## src/rtl/sap_accumulator_alu_if.sv

```systemverilog
// Bus/handshake bundle for the SAP accumulator ALU.
// The master side drives the bus and control strobes; the slave side is the accumulator block.
interface sap_accumulator_alu_if #(
    parameter int WIDTH = 8
);
    logic [WIDTH-1:0] bus_in;
    logic             load_a;
    logic             load_b;
    logic             enable_output;
    logic             op_valid;
    logic [2:0]       op;

    logic             op_ready;
    logic             done;
    logic [WIDTH-1:0] bus_out;
    logic             bus_oe;
    logic [WIDTH-1:0] reg_a;
    logic [WIDTH-1:0] reg_b;
    logic             flag_c;
    logic             flag_z;
    logic             flag_n;
    logic             flag_v;

    modport master (
        output bus_in, load_a, load_b, enable_output, op_valid, op,
        input  op_ready, done, bus_out, bus_oe, reg_a, reg_b,
        input  flag_c, flag_z, flag_n, flag_v
    );

    modport slave (
        input  bus_in, load_a, load_b, enable_output, op_valid, op,
        output op_ready, done, bus_out, bus_oe, reg_a, reg_b,
        output flag_c, flag_z, flag_n, flag_v
    );
endinterface

```

## src/rtl/sap_accumulator_alu.sv

```systemverilog
// SAP-style accumulator with operand register, single-cycle ALU ops and an
// optional multi-cycle shift-add multiplier; product lands in A (low) and B (high).
module sap_accumulator_alu #(
    parameter int WIDTH  = 8,
    parameter bit MUL_EN = 1'b1
) (
    input  logic                clk,
    input  logic                rst,
    sap_accumulator_alu_if.slave io
);
    localparam int               MSB       = WIDTH - 1;
    localparam int               CNT_W     = $clog2(WIDTH + 1);
    localparam logic [CNT_W-1:0] LAST_STEP = CNT_W'(WIDTH - 1);

    typedef enum logic [2:0] {
        OP_ADD = 3'b000,
        OP_SUB = 3'b001,
        OP_AND = 3'b010,
        OP_OR  = 3'b011,
        OP_XOR = 3'b100,
        OP_SHL = 3'b101,
        OP_SHR = 3'b110,
        OP_MUL = 3'b111
    } op_e;

    typedef enum logic {
        S_IDLE = 1'b0,
        S_MUL  = 1'b1
    } state_e;

    state_e             state_q, state_d;
    logic [WIDTH-1:0]   a_q, a_d;
    logic [WIDTH-1:0]   b_q, b_d;
    logic               c_q, c_d;
    logic               z_q, z_d;
    logic               n_q, n_d;
    logic               v_q, v_d;
    logic               done_q, done_d;
    logic [CNT_W-1:0]   cnt_q, cnt_d;
    logic [WIDTH-1:0]   mcand_q, mcand_d;
    logic [2*WIDTH-1:0] prod_q, prod_d;

    logic               accept;
    logic [WIDTH:0]     add_full;
    logic [WIDTH:0]     sub_full;
    logic [WIDTH-1:0]   alu_res;
    logic               alu_c;
    logic               alu_v;
    logic               alu_write;
    logic [WIDTH:0]     step_sum;
    logic [2*WIDTH-1:0] step_prod;

    assign accept = io.op_valid && (state_q == S_IDLE);

    // Single-cycle datapath; alu_write is low for the multiply opcode.
    always_comb begin
        alu_res   = a_q;
        alu_c     = 1'b0;
        alu_v     = 1'b0;
        alu_write = 1'b1;
        add_full  = {1'b0, a_q} + {1'b0, b_q};
        sub_full  = {1'b0, a_q} - {1'b0, b_q};
        case (op_e'(io.op))
            OP_ADD: begin
                alu_res = add_full[WIDTH-1:0];
                alu_c   = add_full[WIDTH];
                alu_v   = (a_q[MSB] == b_q[MSB]) && (add_full[MSB] != a_q[MSB]);
            end
            OP_SUB: begin
                // The extra top bit of the widened difference is the borrow.
                alu_res = sub_full[WIDTH-1:0];
                alu_c   = sub_full[WIDTH];
                alu_v   = (a_q[MSB] != b_q[MSB]) && (sub_full[MSB] != a_q[MSB]);
            end
            OP_AND: alu_res = a_q & b_q;
            OP_OR:  alu_res = a_q | b_q;
            OP_XOR: alu_res = a_q ^ b_q;
            OP_SHL: begin
                alu_res = {a_q[WIDTH-2:0], 1'b0};
                alu_c   = a_q[MSB];
            end
            OP_SHR: begin
                alu_res = {1'b0, a_q[WIDTH-1:1]};
                alu_c   = a_q[0];
            end
            OP_MUL: alu_write = 1'b0;
        endcase
    end

    // One shift-add step: the multiplier sits in the low half of prod_q and is
    // consumed LSB-first while partial sums accumulate into the high half.
    always_comb begin
        step_sum  = {1'b0, prod_q[2*WIDTH-1:WIDTH]} + (prod_q[0] ? {1'b0, mcand_q} : '0);
        step_prod = {step_sum, prod_q[WIDTH-1:1]};
    end

    always_comb begin
        state_d = state_q;
        a_d     = a_q;
        b_d     = b_q;
        c_d     = c_q;
        z_d     = z_q;
        n_d     = n_q;
        v_d     = v_q;
        done_d  = 1'b0;
        cnt_d   = cnt_q;
        mcand_d = mcand_q;
        prod_d  = prod_q;

        case (state_q)
            S_IDLE: begin
                if (accept) begin
                    done_d = 1'b1;
                    if (alu_write) begin
                        a_d = alu_res;
                        c_d = alu_c;
                        z_d = (alu_res == '0);
                        n_d = alu_res[MSB];
                        v_d = alu_v;
                    end else if (MUL_EN) begin
                        state_d = S_MUL;
                        done_d  = 1'b0;
                        cnt_d   = '0;
                        mcand_d = a_q;
                        prod_d  = {{WIDTH{1'b0}}, b_q};
                    end
                end else begin
                    if (io.load_a) a_d = io.bus_in;
                    if (io.load_b) b_d = io.bus_in;
                end
            end
            S_MUL: begin
                prod_d = step_prod;
                cnt_d  = cnt_q + CNT_W'(1);
                if (cnt_q == LAST_STEP) begin
                    state_d = S_IDLE;
                    done_d  = 1'b1;
                    cnt_d   = '0;
                    a_d     = step_prod[WIDTH-1:0];
                    b_d     = step_prod[2*WIDTH-1:WIDTH];
                    c_d     = |step_prod[2*WIDTH-1:WIDTH];
                    z_d     = (step_prod == '0);
                    n_d     = step_prod[MSB];
                    v_d     = 1'b0;
                end
            end
        endcase
    end

    always_ff @(posedge clk or posedge rst) begin
        if (rst) begin
            state_q <= S_IDLE;
            a_q     <= '0;
            b_q     <= '0;
            c_q     <= 1'b0;
            z_q     <= 1'b0;
            n_q     <= 1'b0;
            v_q     <= 1'b0;
            done_q  <= 1'b0;
            cnt_q   <= '0;
            mcand_q <= '0;
            prod_q  <= '0;
        end else begin
            state_q <= state_d;
            a_q     <= a_d;
            b_q     <= b_d;
            c_q     <= c_d;
            z_q     <= z_d;
            n_q     <= n_d;
            v_q     <= v_d;
            done_q  <= done_d;
            cnt_q   <= cnt_d;
            mcand_q <= mcand_d;
            prod_q  <= prod_d;
        end
    end

    wire [WIDTH-1:0] a_gated;
    for (genvar gi = 0; gi < WIDTH; gi++) begin : g_bus_out
        assign a_gated[gi] = a_q[gi] & io.enable_output;
    end

    assign io.bus_out  = a_gated;
    assign io.bus_oe   = io.enable_output;
    assign io.op_ready = (state_q == S_IDLE);
    assign io.done     = done_q;
    assign io.reg_a    = a_q;
    assign io.reg_b    = b_q;
    assign io.flag_c   = c_q;
    assign io.flag_z   = z_q;
    assign io.flag_n   = n_q;
    assign io.flag_v   = v_q;
endmodule
```

## src/flat_wrapper.sv

```systemverilog
// flat-port wrapper written by rule: the top's interface ports become plain ports
module sap_accumulator_alu_flat 
#(
    parameter int WIDTH  = 8,
    parameter bit MUL_EN = 1'b1
)
  (clk, rst, io_bus_in, io_load_a, io_load_b, io_enable_output, io_op_valid, io_op, io_op_ready, io_done, io_bus_out, io_bus_oe, io_reg_a, io_reg_b, io_flag_c, io_flag_z, io_flag_n, io_flag_v);
  sap_accumulator_alu_if #(.WIDTH(WIDTH)) io_i ();
  input  logic clk;
  input  logic rst;
  input wire logic [$bits(io_i.bus_in)-1:0] io_bus_in;
  input wire logic [$bits(io_i.load_a)-1:0] io_load_a;
  input wire logic [$bits(io_i.load_b)-1:0] io_load_b;
  input wire logic [$bits(io_i.enable_output)-1:0] io_enable_output;
  input wire logic [$bits(io_i.op_valid)-1:0] io_op_valid;
  input wire logic [$bits(io_i.op)-1:0] io_op;
  output wire logic [$bits(io_i.op_ready)-1:0] io_op_ready;
  output wire logic [$bits(io_i.done)-1:0] io_done;
  output wire logic [$bits(io_i.bus_out)-1:0] io_bus_out;
  output wire logic [$bits(io_i.bus_oe)-1:0] io_bus_oe;
  output wire logic [$bits(io_i.reg_a)-1:0] io_reg_a;
  output wire logic [$bits(io_i.reg_b)-1:0] io_reg_b;
  output wire logic [$bits(io_i.flag_c)-1:0] io_flag_c;
  output wire logic [$bits(io_i.flag_z)-1:0] io_flag_z;
  output wire logic [$bits(io_i.flag_n)-1:0] io_flag_n;
  output wire logic [$bits(io_i.flag_v)-1:0] io_flag_v;
  assign io_i.bus_in = io_bus_in;
  assign io_i.load_a = io_load_a;
  assign io_i.load_b = io_load_b;
  assign io_i.enable_output = io_enable_output;
  assign io_i.op_valid = io_op_valid;
  assign io_i.op = io_op;
  assign io_op_ready = io_i.op_ready;
  assign io_done = io_i.done;
  assign io_bus_out = io_i.bus_out;
  assign io_bus_oe = io_i.bus_oe;
  assign io_reg_a = io_i.reg_a;
  assign io_reg_b = io_i.reg_b;
  assign io_flag_c = io_i.flag_c;
  assign io_flag_z = io_i.flag_z;
  assign io_flag_n = io_i.flag_n;
  assign io_flag_v = io_i.flag_v;
  sap_accumulator_alu #(.WIDTH(WIDTH), .MUL_EN(MUL_EN)) u_core (.clk(clk), .rst(rst), .io(io_i));
endmodule
```

## config.mk

```make
export PLATFORM = ihp-sg13g2
export DESIGN_NAME = sap_accumulator_alu_flat
export DESIGN_NICKNAME = d
export VERILOG_FILES = /design/src/rtl/sap_accumulator_alu_if.sv /design/src/rtl/sap_accumulator_alu.sv /design/src/flat_wrapper.sv
export SDC_FILE = /design/constraint.sdc
export NUM_CORES = 1
export LEC_CHECK = 0
export BUFFER_PORTS_ARGS = -buffer_cell sg13g2_buf_1
export CORE_ASPECT_RATIO = 0.7
export CORE_MARGIN = 20
export CORE_UTILIZATION = 25
export CTS_CLUSTER_DIAMETER = 120
export DETAILED_ROUTE_END_ITERATION = 12
export PLACE_DENSITY = 0.39
export SLEW_MARGIN = 20
export SYNTH_ARGS = -nofsm -noshare
export SYNTH_HDL_FRONTEND = slang
export SYNTH_SLANG_ARGS = --single-unit
```

## constraint.sdc

```tcl
create_clock -name clk -period 3.8 [get_ports clk]
set_clock_uncertainty 0.15 [all_clocks]
set_input_delay 0.19 -clock clk [delete_from_list [all_inputs] [get_ports clk]]
set_output_delay 0.19 -clock clk [all_outputs]
set_load 0.05 [all_outputs]
```

== After elaboration in Yosys (flattened, before gate mapping) ==
Index checks and enable logic that the tools add are counted.

* Bitwise logic cells: 12
* Reductions and logical operators: 12
* Multiplexer cells: 44
* Equal/unequal tests: 20
* Add/sub/neg operators: 4

{| class="wikitable"
|+ Operators by type and width
! cell !! count
|-
| $mux 8 || 8
|-
| $pmux 8 s7 || 1
|-
| $mux 16 || 2
|-
| $pmux 16 s2 || 1
|-
| $pmux 8 s2 || 2
|-
| $mux 1 || 18
|-
| $logic_not 16->1 || 1
|-
| $pmux 1 s2 || 7
|-
| $eq 3x3->1 const B || 4
|-
| $mux 4 || 3
|-
| $reduce_and 3->1 || 4
|-
| $add 8x8->9 || 1
|-
| $add 8x9->9 || 1
|-
| $sub 8x8->9 || 1
|-
| $and 1x1->1 || 8
|-
| $and 8x8->8 || 1
|-
| $logic_not 8->1 || 1
|-
| $ne 2x2->1 const B || 4
|-
| $or 8x8->8 || 1
|-
| $pmux 4 s2 || 1
|-
| $reduce_or 8->1 || 1
|-
| $xor 8x8->8 || 1
|-
| $eq 3x2->1 const B || 2
|-
| $add 4x1->4 const B || 1
|-
| other kinds (12) || 17
|}

* Logic and storage cells: 103
* Input bits: 17
* Output and inout port bits: 31
* Flip-flop bits (word level): 50

== Logic depth before layout (Yosys ltp) ==
Gate-level depths: netlist of the first run.

* Depth after elaboration: 7
* Gate-level depth with buffers: 11
* Depth with buffers taken out: 9

== Worst setup path before layout of the first run ==
Ideal clock, no wire load.

* Kind: register -> register
* Start: reg u_core.b_q[0] (netlist: u_core.io.reg_b[0])
* End: reg u_core.a_q[4] (netlist: u_core.io.reg_a[4])
* Arrival time: 1.626 ns
* Setup time: 0.122 ns
* Path buffers: 1
* Cell stages (with the launch flop): 11
* Period minus slack after synthesis: 1.898 ns
* Path slack: 1.902 ns
* Data required time: 3.528 ns
* Path through: dfrbpq_1 buf_16 a22oi_1 o21ai_1 nand3_1 mux2_1 or3_1 a221oi_1 a21o_1 o21ai_1 mux2_1

* Longest elaborated chain between the ends: 5
* Elaborated cells between the ends (all ways): 6
* Classes of those cells: 2 x add/sub; 4 x mux

{| class="wikitable"
|+ Ends and longest elaborated chain
! what !! RTL line !! source
|-
| start, declared || sap_accumulator_alu.sv:33 || <nowiki>logic [WIDTH-1:0] b_q, b_d;</nowiki>
|-
| start signal, assigned || sap_accumulator_alu.sv:154 || <nowiki>b_q <= '0;</nowiki>
|-
| start signal, assigned || sap_accumulator_alu.sv:166 || <nowiki>b_q <= b_d;</nowiki>
|-
| $sub 8x8->9 or $add 8x8->9 (tied branches) || sap_accumulator_alu.sv:62, sap_accumulator_alu.sv:61 ||
|-
| $pmux 8 s7 * || sap_accumulator_alu.sv:63 || <nowiki>case (op_e'(io.op))</nowiki>
|-
| $mux 8 * || sap_accumulator_alu.sv:114 || <nowiki>if (alu_write) begin</nowiki>
|-
| $mux 8 * || sap_accumulator_alu.sv:112 || <nowiki>if (accept) begin</nowiki>
|-
| $pmux 8 s2 * || sap_accumulator_alu.sv:110 || <nowiki>case (state_q)</nowiki>
|-
| end signal, assigned || sap_accumulator_alu.sv:153 || <nowiki>a_q <= '0;</nowiki>
|-
| end signal, assigned || sap_accumulator_alu.sv:165 || <nowiki>a_q <= a_d;</nowiki>
|-
| end, declared || sap_accumulator_alu.sv:32 || <nowiki>logic [WIDTH-1:0] a_q, a_d;</nowiki>
|}

Every way passes the cells marked *; elsewhere a longest branch is shown, timed or not. The select of a mux whose other input is x is not followed.
A chain may end at the register's enable or synchronous reset.

== Worst setup path after layout of the first run ==
* Start: reg u_core.a_q[1] (netlist: u_core.io.reg_a[1])
* End: reg u_core.z_q (netlist: u_core.io.flag_z)

* Longest elaborated chain between the ends: 6
* Elaborated cells between the ends (all ways): 10
* Classes of those cells: 2 x add/sub; 4 x mux; 3 x bitwise; 1 x reduce/logical

{| class="wikitable"
|+ Ends and longest elaborated chain
! what !! RTL line !! source
|-
| $sub 8x8->9 (tied with other cells) || sap_accumulator_alu.sv:62 || <nowiki>sub_full = {1'b0, a_q} - {1'b0, b_q};</nowiki>
|-
| $pmux 8 s7 * || sap_accumulator_alu.sv:63 ||
|-
| $logic_not 8->1 * || sap_accumulator_alu.sv:117 || <nowiki>z_d = (alu_res == '0);</nowiki>
|-
| $mux 1 * || sap_accumulator_alu.sv:114 ||
|-
| $mux 1 * || sap_accumulator_alu.sv:112 ||
|-
| $pmux 1 s2 * || sap_accumulator_alu.sv:110 ||
|-
| end signal, assigned || sap_accumulator_alu.sv:168 || <nowiki>z_q <= z_d;</nowiki>
|-
| end, declared || sap_accumulator_alu.sv:35 || <nowiki>logic z_q, z_d;</nowiki>
|}

Marked as above.

==> flow_summary.ini, run 1 <==
[floorplanning]
core_um2 = 30270
std_cell_rows = 38
ioPinCount = 48
die-area_um2 = 47150
tap-cell-count = 0
start_util_pct = 25.76
die_w_um = 251.1
die_h_um = 187.8

[critical_path]
cp-end-kind = register
crit_path_max_fanout = 8
worstPathRequired_ns = 3.70
cp.buffers_inverters = 1
max_stage_delay_ns = 0.33
crit_family = simple AND/OR/NAND/NOR gates
crit_arrival_ns = 2.10
crit_slowest_cell = nand3_1
cp-start-kind = register
critPathKind = reg2reg
cp_cell_sequence = buf_1 > nand2b_1 > nand3_1 > nand3_1 > a21oi_2 > o21ai_1 > mux2_1 > a22oi_1 > nand4_1 > o21ai_1

[synth]
syn-instance-count = 593
synth_seq_area_share_pct = 31.41
syn_area_um2 = 7798
ys_ff_latch = 50
synth_area_per_cell_um2 = 13.15
syn_nets = 610
yosysWarnings = 1
ys.flop_type = dfrbpq_1
synth_cell_types = 35

[layout]
nNetsFinal = 672
final_util_pct = 27.01
antenna_cells = 0
drive_above_1_share_pct = 2.428
syn2layout_area_growth_pct = 4.816

[cts]
cts_resized = 0
cts_setup_buffers = 0
hold_buffers = 0
cts.sinks = 50
root_buffer = buf_8
clk_pin_slew_ns = 0.03
clk_latency_ns = 0.18
cts_inserted_buffers = 9
h-tree-depth = 3
clk_path_buf_depth = 2
cts_tree = built

[routing]
drtPass1Iterations = 4
wl_per_cell_um = 32.45
drt-total-wl_um = 21390
antenna_left = 0
drc = 0
first_iter_violations = 133
vias = 4291
avgViaCountPerCell = 6.511

[power]
power.density_nw_per_um2 = 389.8
leakagePower_nw = 1392
vdd_ir_drop_max_mv = 3.232
power_mw = 3.186

[timing]
hold_viol_final = 0
drv_slew = 0
drv_fanout = 0
whs_ns = 0.08725
fmax_mhz = 453.2
min_period_ns = 2.206
finalSetupViolCount = 0
max-slew-margin-rel_pct = 75.61
period_share_pct = 58.06
worst_slew_pin_slew_ns = 0.6116
fin_ws_ns = 1.594
rsz0062_at_grt = false
tns_ns = 0

[status]
status = finished clean

[grt]
grt_max_degree = 9
grt_pass1_wl_um = 32750
antenna_found_initial = 0
grt-ovfl-total = 0
grt_pass1_vias = 4610
grt_util_all_layers_pct = 6.098

[placement]
dp_slack_ns = 1.537
dp_hpwl_um = 17800
gp_congestion = 0.5050
portBuffers = 47

[job]
maxCapViolations = 0

[worst_hold_path]
worstHoldPathType = in2reg
cells in the mapped netlist (3+ instances only):
master / count / area, µm²
nor4_1: 6 / 65.32
dfrbpq_1: 50 / 2449
and2_1: 20 / 181.4
buf_2: 5 / 45.36
a22oi_1: 18 / 195.3
a21o_1: 15 / 190.5
buf_1: 26 / 188.7
xor2_1: 11 / 159.7
nand2b_1: 18 / 163.3
and3_1: 4 / 50.80
nor3_1: 12 / 108.9
or2_1: 6 / 54.43
a221oi_1: 16 / 232.2
and4_1: 5 / 72.58
buf_4: 13 / 188.7
xnor2_1: 16 / 232.2
o21ai_1: 77 / 698.5
nor2_1: 45 / 326.6
nand4_1: 8 / 87.09
nand2_1: 91 / 660.4
inv_1: 24 / 130.6
buf_8: 6 / 141.5
mux2_1: 14 / 254.0
nor2b_1: 15 / 136.1
a21oi_2: 3 / 43.55
nand3_1: 31 / 281.2
a21oi_1: 26 / 235.9
metrics by stage:
stage,cell area (µm²),std cells
floorplan,7798,593
global route,8174,659
CTS,8174,659
detailed placement,7929,644
global placement,7929,644
finish,8174,659
cell usage in the layout, fill, tap and decap left out, types with 16 or more instances in the layout:
| cell type | n |
|---|---|
| a21oi_1 | 26 |
| a22oi_1 | 18 |
| and2_1 | 20 |
| nand2_1 | 91 |
| buf_1 | 102 |
| o21ai_1 | 77 |
| nand3_1 | 31 |
| a221oi_1 | 16 |
| xnor2_1 | 16 |
| inv_1 | 30 |
| nand2b_1 | 18 |
| dfrbpq_1 | 50 |
| nor2_1 | 45 |
final timing paths:
check                              startpoint                 end  slack [ns]  cells after the start
setup / recovery           u_core.io.reg_a[1]    u_core.io.flag_z        1.59                     10
hold / removal                   io_bus_in[7]  u_core.io.reg_b[7]        0.09                      3
setup reg to reg           u_core.io.reg_a[1]    u_core.io.flag_z        1.59                     10
hold reg to reg               u_core.cnt_q[3]     u_core.cnt_q[3]        0.14                      1
max in group asynchronous                 rst      u_core.io.done        2.71                      4
min in group asynchronous                 rst    u_core.prod_q[4]        0.24                      2
cell type report:
cell class / instances / area [µm²]
fillers: 2175 / 22090
clock buffers: 9 / 212.3
clock inverters: 6 / 32.66
flip-flops and latches: 50 / 2449
multi-input cells: 467 / 4601
repair buffers: 102 / 740.3
inverters: 25 / 137.9
registers in the layout, summed over array words and instances (netlist names), 4 cells and up:
| register | count |
|---|---|
| u_core.cnt_q | 4 |
| u_core.io.reg_b | 8 |
| u_core.mcand_q | 8 |
| u_core.prod_q | 16 |
| u_core.io.reg_a | 8 |
tightest hold or removal path, stage by stage:
cell,delay [ns]
buf_1,0.06
nor3_1,0.04
a221oi_1,0.05
per-layer routing:
metal	vias up	wire [µm]	global-route usage [%]
Metal1	2214	-	-
Metal3	41	12430	12.89
Metal2	2036	8835	11.24
Metal5	-	0	0
Metal4	0	124	0
power by group:
part | total [mW] | switching [mW] | internal (mW)
clock | 0.325 | 0.145 | 0.179
combinational | 1.66 | 1.08 | 0.585
sequential | 1.20 | 0.186 | 1.01
total | 3.19 | 1.41 | 1.78
cells by family (layout without fill, tap and decap cells):
group | count (synthesis) | in the layout | synth area share, %
compound gates | 155 | 155 | 20.47
xor+xnor | 27 | 27 | 5.026
buf+inv | 76 | 142 | 9.587
flops | 50 | 50 | 31.41
mux | 16 | 16 | 4.002
simple gates | 269 | 269 | 29.50
Power figures use the tool's default switching activity.
==> run 2: changes to the inputs <==
--- a/config.mk
+++ b/config.mk
@@ -5,6 +5,7 @@
 export SDC_FILE = /design/constraint.sdc
 export NUM_CORES = 1
 export LEC_CHECK = 0
+export ABC_AREA = 1
 export BUFFER_PORTS_ARGS = -buffer_cell sg13g2_buf_1
 export CORE_ASPECT_RATIO = 0.7
 export CORE_MARGIN = 20
==> constraint.sdc (replaced) <==
create_clock -name clk -period 2.15 [get_ports clk]
set_clock_uncertainty 0.15 [all_clocks]
set_input_delay 0.1075 -clock clk [delete_from_list [all_inputs] [get_ports clk]]
set_output_delay 0.1075 -clock clk [all_outputs]
set_load 0.05 [all_outputs]
==> run 2 against run 1 <==
Total power up 65%. Final area down 14%. Worst hold slack worse by 0.069 ns. Area after synthesis down 17%.
==> flow_summary.ini, run 2 <==
[status]
status = finished clean

[critical_path]
r2r_end = u_core.io.flag_c
critPathKind = reg2reg
worstPathRequired_ns = 2.07
max_stage_delay_ns = 0.25
crit_slowest_cell = dfrbpq_1
timing.rr.start = u_core.io.reg_a[1]
reg2reg_slack_ns = 0.27
cp-end-kind = register
crit_path_max_fanout = 8
crit_arrival_ns = 1.80
cp-start-kind = register
cp_cell_sequence = inv_1 > nand2_1 > nand3_1 > nand2_2 > nand2_2 > nand3_1 > nand3_1 > nand2_2 > nand2_2 > nand2_2 > a21oi_1 > inv_2 > nand3_1 > nand3_1 > nand2_1 > nand2_1
crit_start = u_core.io.reg_a[1]
crit_end = u_core.io.flag_c
worst-r2r-cell-count = 16

[synth]
syn_area_um2 = 6463
yosysTopAreaCellShare_pct = 37.91
ys.flop_type = dfrbpq_1
synth_cell_types = 31
synth_seq_area_share_pct = 37.91
yosys-top-cells-count = 78 x nand2_1, 66 x inv_1, 50 x dfrbpq_1
yosys-top-cells-area = dfrbpq_1 38%, nand2_1 8.8%, nand3_1 6.3%
synth_area_per_cell_um2 = 12.80
syn-instance-count = 505
yosys.area.top_type = dfrbpq_1
ys_ff_latch = 50
synth_most_common_cell = nand2_1
yosysWarnings = 1
syn_nets = 522

[worst_hold_path]
hp-start = io_bus_in[0]
worstHoldPathType = in2reg

[cts]
cts_inserted_buffers = 9
clk_latency_ns = 0.18
hold_buffers = 0
cts_resized = 0
clk_path_buf_depth = 2
cts.sinks = 50
root_buffer = buf_8
clk_pin_slew_ns = 0.03
cts_tree = built
cts_setup_buffers = 0
h-tree-depth = 3

[layout]
nFillCells = 1769
nNetsFinal = 593
top_register = u_core.prod_q
design_area_um2 = 7062
seq_area_um2 = 2449
final_common_cell = buf_1
multi_input_area_um2 = 3337
drive_above_1_share_pct = 8.793
final_cell_mix = 81 x buf_1, 78 x nand2_1, 72 x inv_1
final_util_pct = 28.62
syn2layout_area_growth_pct = 9.264
largest_register_ffs = 16
antenna_cells = 0

[timing]
min_period_ns = 1.882
drv_fanout = 0
fmax_mhz = 531.2
max-slew-margin-rel_pct = 75.52
hold_viol_final = 0
finalSetupViolCount = 0
tns_ns = 0
whs_ns = 0.01832
fin_ws_ns = 0.2676
drv_slew = 0
worst_slew_pin_slew_ns = 0.6138
period_share_pct = 87.55
rsz0062_at_grt = false

[floorplanning]
tap-cell-count = 0
die_h_um = 174.5
core_um2 = 24680
start_util_pct = 26.19
std_cell_rows = 34
die_w_um = 232.2
ioPinCount = 48
die-area_um2 = 40520

[routing]
antenna_left = 0
avgViaCountPerCell = 6.057
drc = 0
drtPass1Iterations = 4
vias = 3513
first_iter_violations = 117
drt-total-wl_um = 17810
wl_per_cell_um = 30.70

[placement]
portBuffers = 47
dp_hpwl_um = 14800
place_area_um2 = 6817
gp_congestion = 0.4990
dp_slack_ns = 0.2771

[grt]
grt_pass1_wl_um = 27200
grt_pass1_vias = 3836
grt_util_all_layers_pct = 5.928
grt_max_degree = 9
antenna_found_initial = 0
grt-ovfl-total = 0

[job]
maxCapViolations = 0

[power]
power.density_nw_per_um2 = 744.5
leakagePower_nw = 1112
vdd_ir_drop_max_mv = 12.09
-- run 2: critical path: cells and delay by family (launching register included) --
kind | cells | cell delay (ns)
AOI/OAI and AO/OA | 1 | 0.09
buffers and inverters | 2 | 0.23
DFF | 1 | 0.25
and+or+nand+nor | 13 | 1.05
-- run 2: logic make-up after synthesis --
logic type | Yosys count | share of synthesized area [%]
AO/OA/AOI/OAI | 114 | 17.95
XOR/XNOR | 10 | 2.246
buffers and inverters | 96 | 10.47
flip-flops | 50 | 37.91
AND/OR/NAND/NOR | 235 | 31.42
-- run 2: area by class of cell --
type                            count  share of cell area, %
Inverter                           72                  5.807
Clock buffer                        9                  3.006
Sequential cell                    50                  34.69
Timing Repair Buffer               84                  8.787
Multi-Input combinational cell    359                  47.25
Clock inverter                      6                 0.4625
-- run 2: worst min-delay path by stage --
stage                    endpoint  slack (ns)  cells past startpoint
3_5_place_dp      u_core.cnt_q[3]        0.11                      2
2_1_floorplan     u_core.cnt_q[3]         0.1                      2
4_1_cts        u_core.io.reg_b[0]       0.008                      3
6_report       u_core.io.reg_b[0]        0.02                      3
5_1_grt        u_core.io.reg_b[0]        0.02                      3
3_3_place_gp      u_core.cnt_q[3]        0.11                      2
-- run 2: metal layers --
layer	vias to the layer above	wire, µm	track usage, %
Metal5	-	0	0
Metal4	0	108	0
Metal3	26	9882	11.97
Metal2	1619	7817	11.62
Metal1	1868	-	-
-- run 2: report_power, final --
| part | switching, mW | internal, mW |
|---|---|---|
| Sequential | 0.296 | 1.85 |
| Clock | 0.259 | 0.317 |
| Combinational | 1.76 | 0.774 |
-- run 2: per-stage QoR --
step | cells | power [mW]
CTS | 580 | 5.281
floorplan | 505 | 4.003
global route | 580 | 5.630
finish | 580 | 5.257
global placement | 565 | 4.722
detailed placement | 565 | 4.698
==> run 3: changes to the inputs <==
--- a/config.mk
+++ b/config.mk
@@ -12,7 +12,7 @@
 export CORE_UTILIZATION = 25
 export CTS_CLUSTER_DIAMETER = 120
 export DETAILED_ROUTE_END_ITERATION = 12
-export PLACE_DENSITY = 0.39
+export PLACE_DENSITY = 0.41
 export SLEW_MARGIN = 20
 export SYNTH_ARGS = -nofsm -noshare
 export SYNTH_HDL_FRONTEND = slang
==> constraint.sdc (replaced) <==
create_clock -name clk -period 1.6 [get_ports clk]
set_clock_uncertainty 0.15 [all_clocks]
set_input_delay 0.08 -clock clk [delete_from_list [all_inputs] [get_ports clk]]
set_output_delay 0.08 -clock clk [all_outputs]
set_load 0.05 [all_outputs]
==> run 3 against run 2 <==
The run now ends with negative setup slack unresolved. Core utilization rose by 4.8 points. First-iteration DRC count rose by 21%. Global-route usage rose by 0.42 points. Combinational power rose by 68%. Via count rose by 13%. Sequential cell count did not move. Final cell count rose by 22%. Sequential share of layout area fell by 4.8 points. Wire length rose by 7.4%. Fmax rose by 5.9%. Critical path type unchanged. Highest routed layer unchanged.
==> flow_summary.ini, run 3 (synthesis results as in run 2) <==
[status]
status = complete, but fails checks
violations = negative setup slack

[timing]
finalSetupViolCount = 7
fin_ws_ns = -0.1778
hold_viol_final = 0
min_period_ns = 1.778
drv_fanout = 0
worst_slew_pin_slew_ns = 0.3167
period_share_pct = 111.1
fmax_mhz = 562.5
drv_slew = 0
max-slew-margin-rel_pct = 87.37
rsz0062_at_grt = true
tns_ns = -0.7779

[power]
switching_share_pct = 42.94
p_sw_mw = 3.383
seqPwrFrac_pct = 36.0
vdd_ir_drop_max_mv = 10.77
internal-power_mw = 4.494
clockPowerShare_pct = 9.8
pwr-share-comb_pct = 54.2
power.density_nw_per_um2 = 956.6
leakagePower_nw = 1048

[critical_path]
cp.buffers_inverters = 2
worst-r2r-cell-count = 13
cp_cell_sequence = xnor2_1 > buf_1 > a21oi_2 > o21ai_1 > nand4_1 > buf_2 > nor2_2 > nand4_1 > nor2_1 > nand3_1 > nor2_2 > nand3_1 > a21oi_1
crit_arrival_ns = 1.69
cp-start-kind = register
cp-end-kind = register
r2r_end = u_core.io.flag_z
max_stage_delay_ns = 0.20
crit_family = simple AND/OR/NAND/NOR gates
crit_path_max_fanout = 5
worstPathRequired_ns = 1.51
reg2reg_slack_ns = -0.18
critPathKind = reg2reg
timing.rr.start = u_core.io.reg_b[1]
crit_slowest_cell = dfrbpq_2

[floorplanning]
die-area_um2 = 40520
tap-cell-count = 0
ioPinCount = 48
core_um2 = 24680
die_w_um = 232.2
start_util_pct = 26.19
std_cell_rows = 34
die_h_um = 174.5

[grt]
grt_pass1_wl_um = 29440
antenna_found_initial = 0
grt_pass1_vias = 4335
grt-ovfl-total = 0
grt_max_degree = 9
grt_util_all_layers_pct = 6.351

[worst_hold_path]
hold_end = u_core.io.reg_b[6]
hp-start = io_bus_in[6]
min_path_cells = 3
worstHoldPathType = in2reg

[routing]
wl_per_cell_um = 27.02
drc = 0
drtPass1Iterations = 4
first_iter_violations = 141
drt-total-wl_um = 19130
antenna_left = 0
avgViaCountPerCell = 5.593
vias = 3960

[layout]
final_common_cell = buf_1
syn2layout_area_growth_pct = 27.43
design_area_um2 = 8236
final_cells = 708
antenna_cells = 0
top_register = u_core.prod_q
largest_register_ffs = 16
final_cell_mix = 185 x buf_1, 70 x inv_1, 61 x nand2_1
nNetsFinal = 720
drive_above_1_share_pct = 15.11

[cts]
root_buffer = buf_8
clk_path_buf_depth = 2
cts.sinks = 50
clk_latency_ns = 0.18
h-tree-depth = 3
cts_inserted_buffers = 9
clk_pin_slew_ns = 0.03
cts_tree = built

[placement]
dp_hpwl_um = 15820
dp_slack_ns = -0.1558
gp_congestion = 0.4973
portBuffers = 47
place_area_um2 = 7624
dp_cells = 667

[job]
maxCapViolations = 0
==> run 3: cell types whose count changed in the layout (fill, tap and decap cells not counted), moves of 8 or more <==
cell	delta
buf_2	+16
dfrbpq_2	+8
dfrbpq_1	-8
nand2_1	-17
nand2_2	+17
buf_1	+104
==> run 3: area by class of cell <==
class,instances,area (µm²)
timing repair buffer,211,1657
clock buffer,10,219.5
clock inverter,6,32.66
multi-input combinational,359,3449
fill,1737,16440
sequential,50,2464
inverter,72,413.7
==> run 3: what timing repair did <==
action,in CTS,in global routing
pin swaps,14,24
endpoints found under the setup margin,8,17
hold buffers,5,0
setup buffers,14,8
resized for setup,6,24
hold endpoints to repair,5,0
==> run 3: layer usage <==
layer	GRT usage (%)	routed length (µm)	vias up
Metal5	0	0	-
Metal2	12.88	8580	1800
Metal1	-	-	2114
Metal4	0	271	0
Metal3	12.49	10280	46
==> run 3: tightest hold or removal path, stage by stage <==
cell     delay [ns]
buf_1          0.08
a21oi_1        0.09
a22oi_1        0.06
==> run 3: power groups by stage <==
stage	sequential (mW)	combinational, mW	clock [mW]
finish	2.84	4.27	0.769
global route	2.90	4.76	0.828
CTS	2.84	4.13	0.783
detailed placement	2.85	4.00	0
global placement	2.85	3.99	0
floorplan	3.15	2.26	0
==> run 3: how the worst max path moves through the flow <==
stage                       start          endpoint  slack (ns)  depth (start not counted)
4_1_cts        u_core.io.reg_a[1]  u_core.io.flag_n       -0.10                         18
6_report       u_core.io.reg_b[1]  u_core.io.flag_z       -0.18                         13
5_1_grt        u_core.io.reg_b[1]  u_core.io.flag_z       -0.31                         17
3_3_place_gp             io_op[0]  u_core.io.flag_z       -0.12                         15
2_1_floorplan  u_core.io.reg_a[2]  u_core.io.flag_n       -0.04                         14
3_5_place_dp             io_op[2]  u_core.io.flag_z       -0.16                         14
==> run 3: metrics by stage <==
step	hold WS, ns	utilization [%]	power, mW
after detailed placement	0.1086	30.90	6.853
final	0.01348	33.38	7.878
after global routing	0.02309	33.38	8.484
after floorplan	0.07720	-	5.410
after global placement	0.1095	30.90	6.844
after CTS	0.007435	32.74	7.749
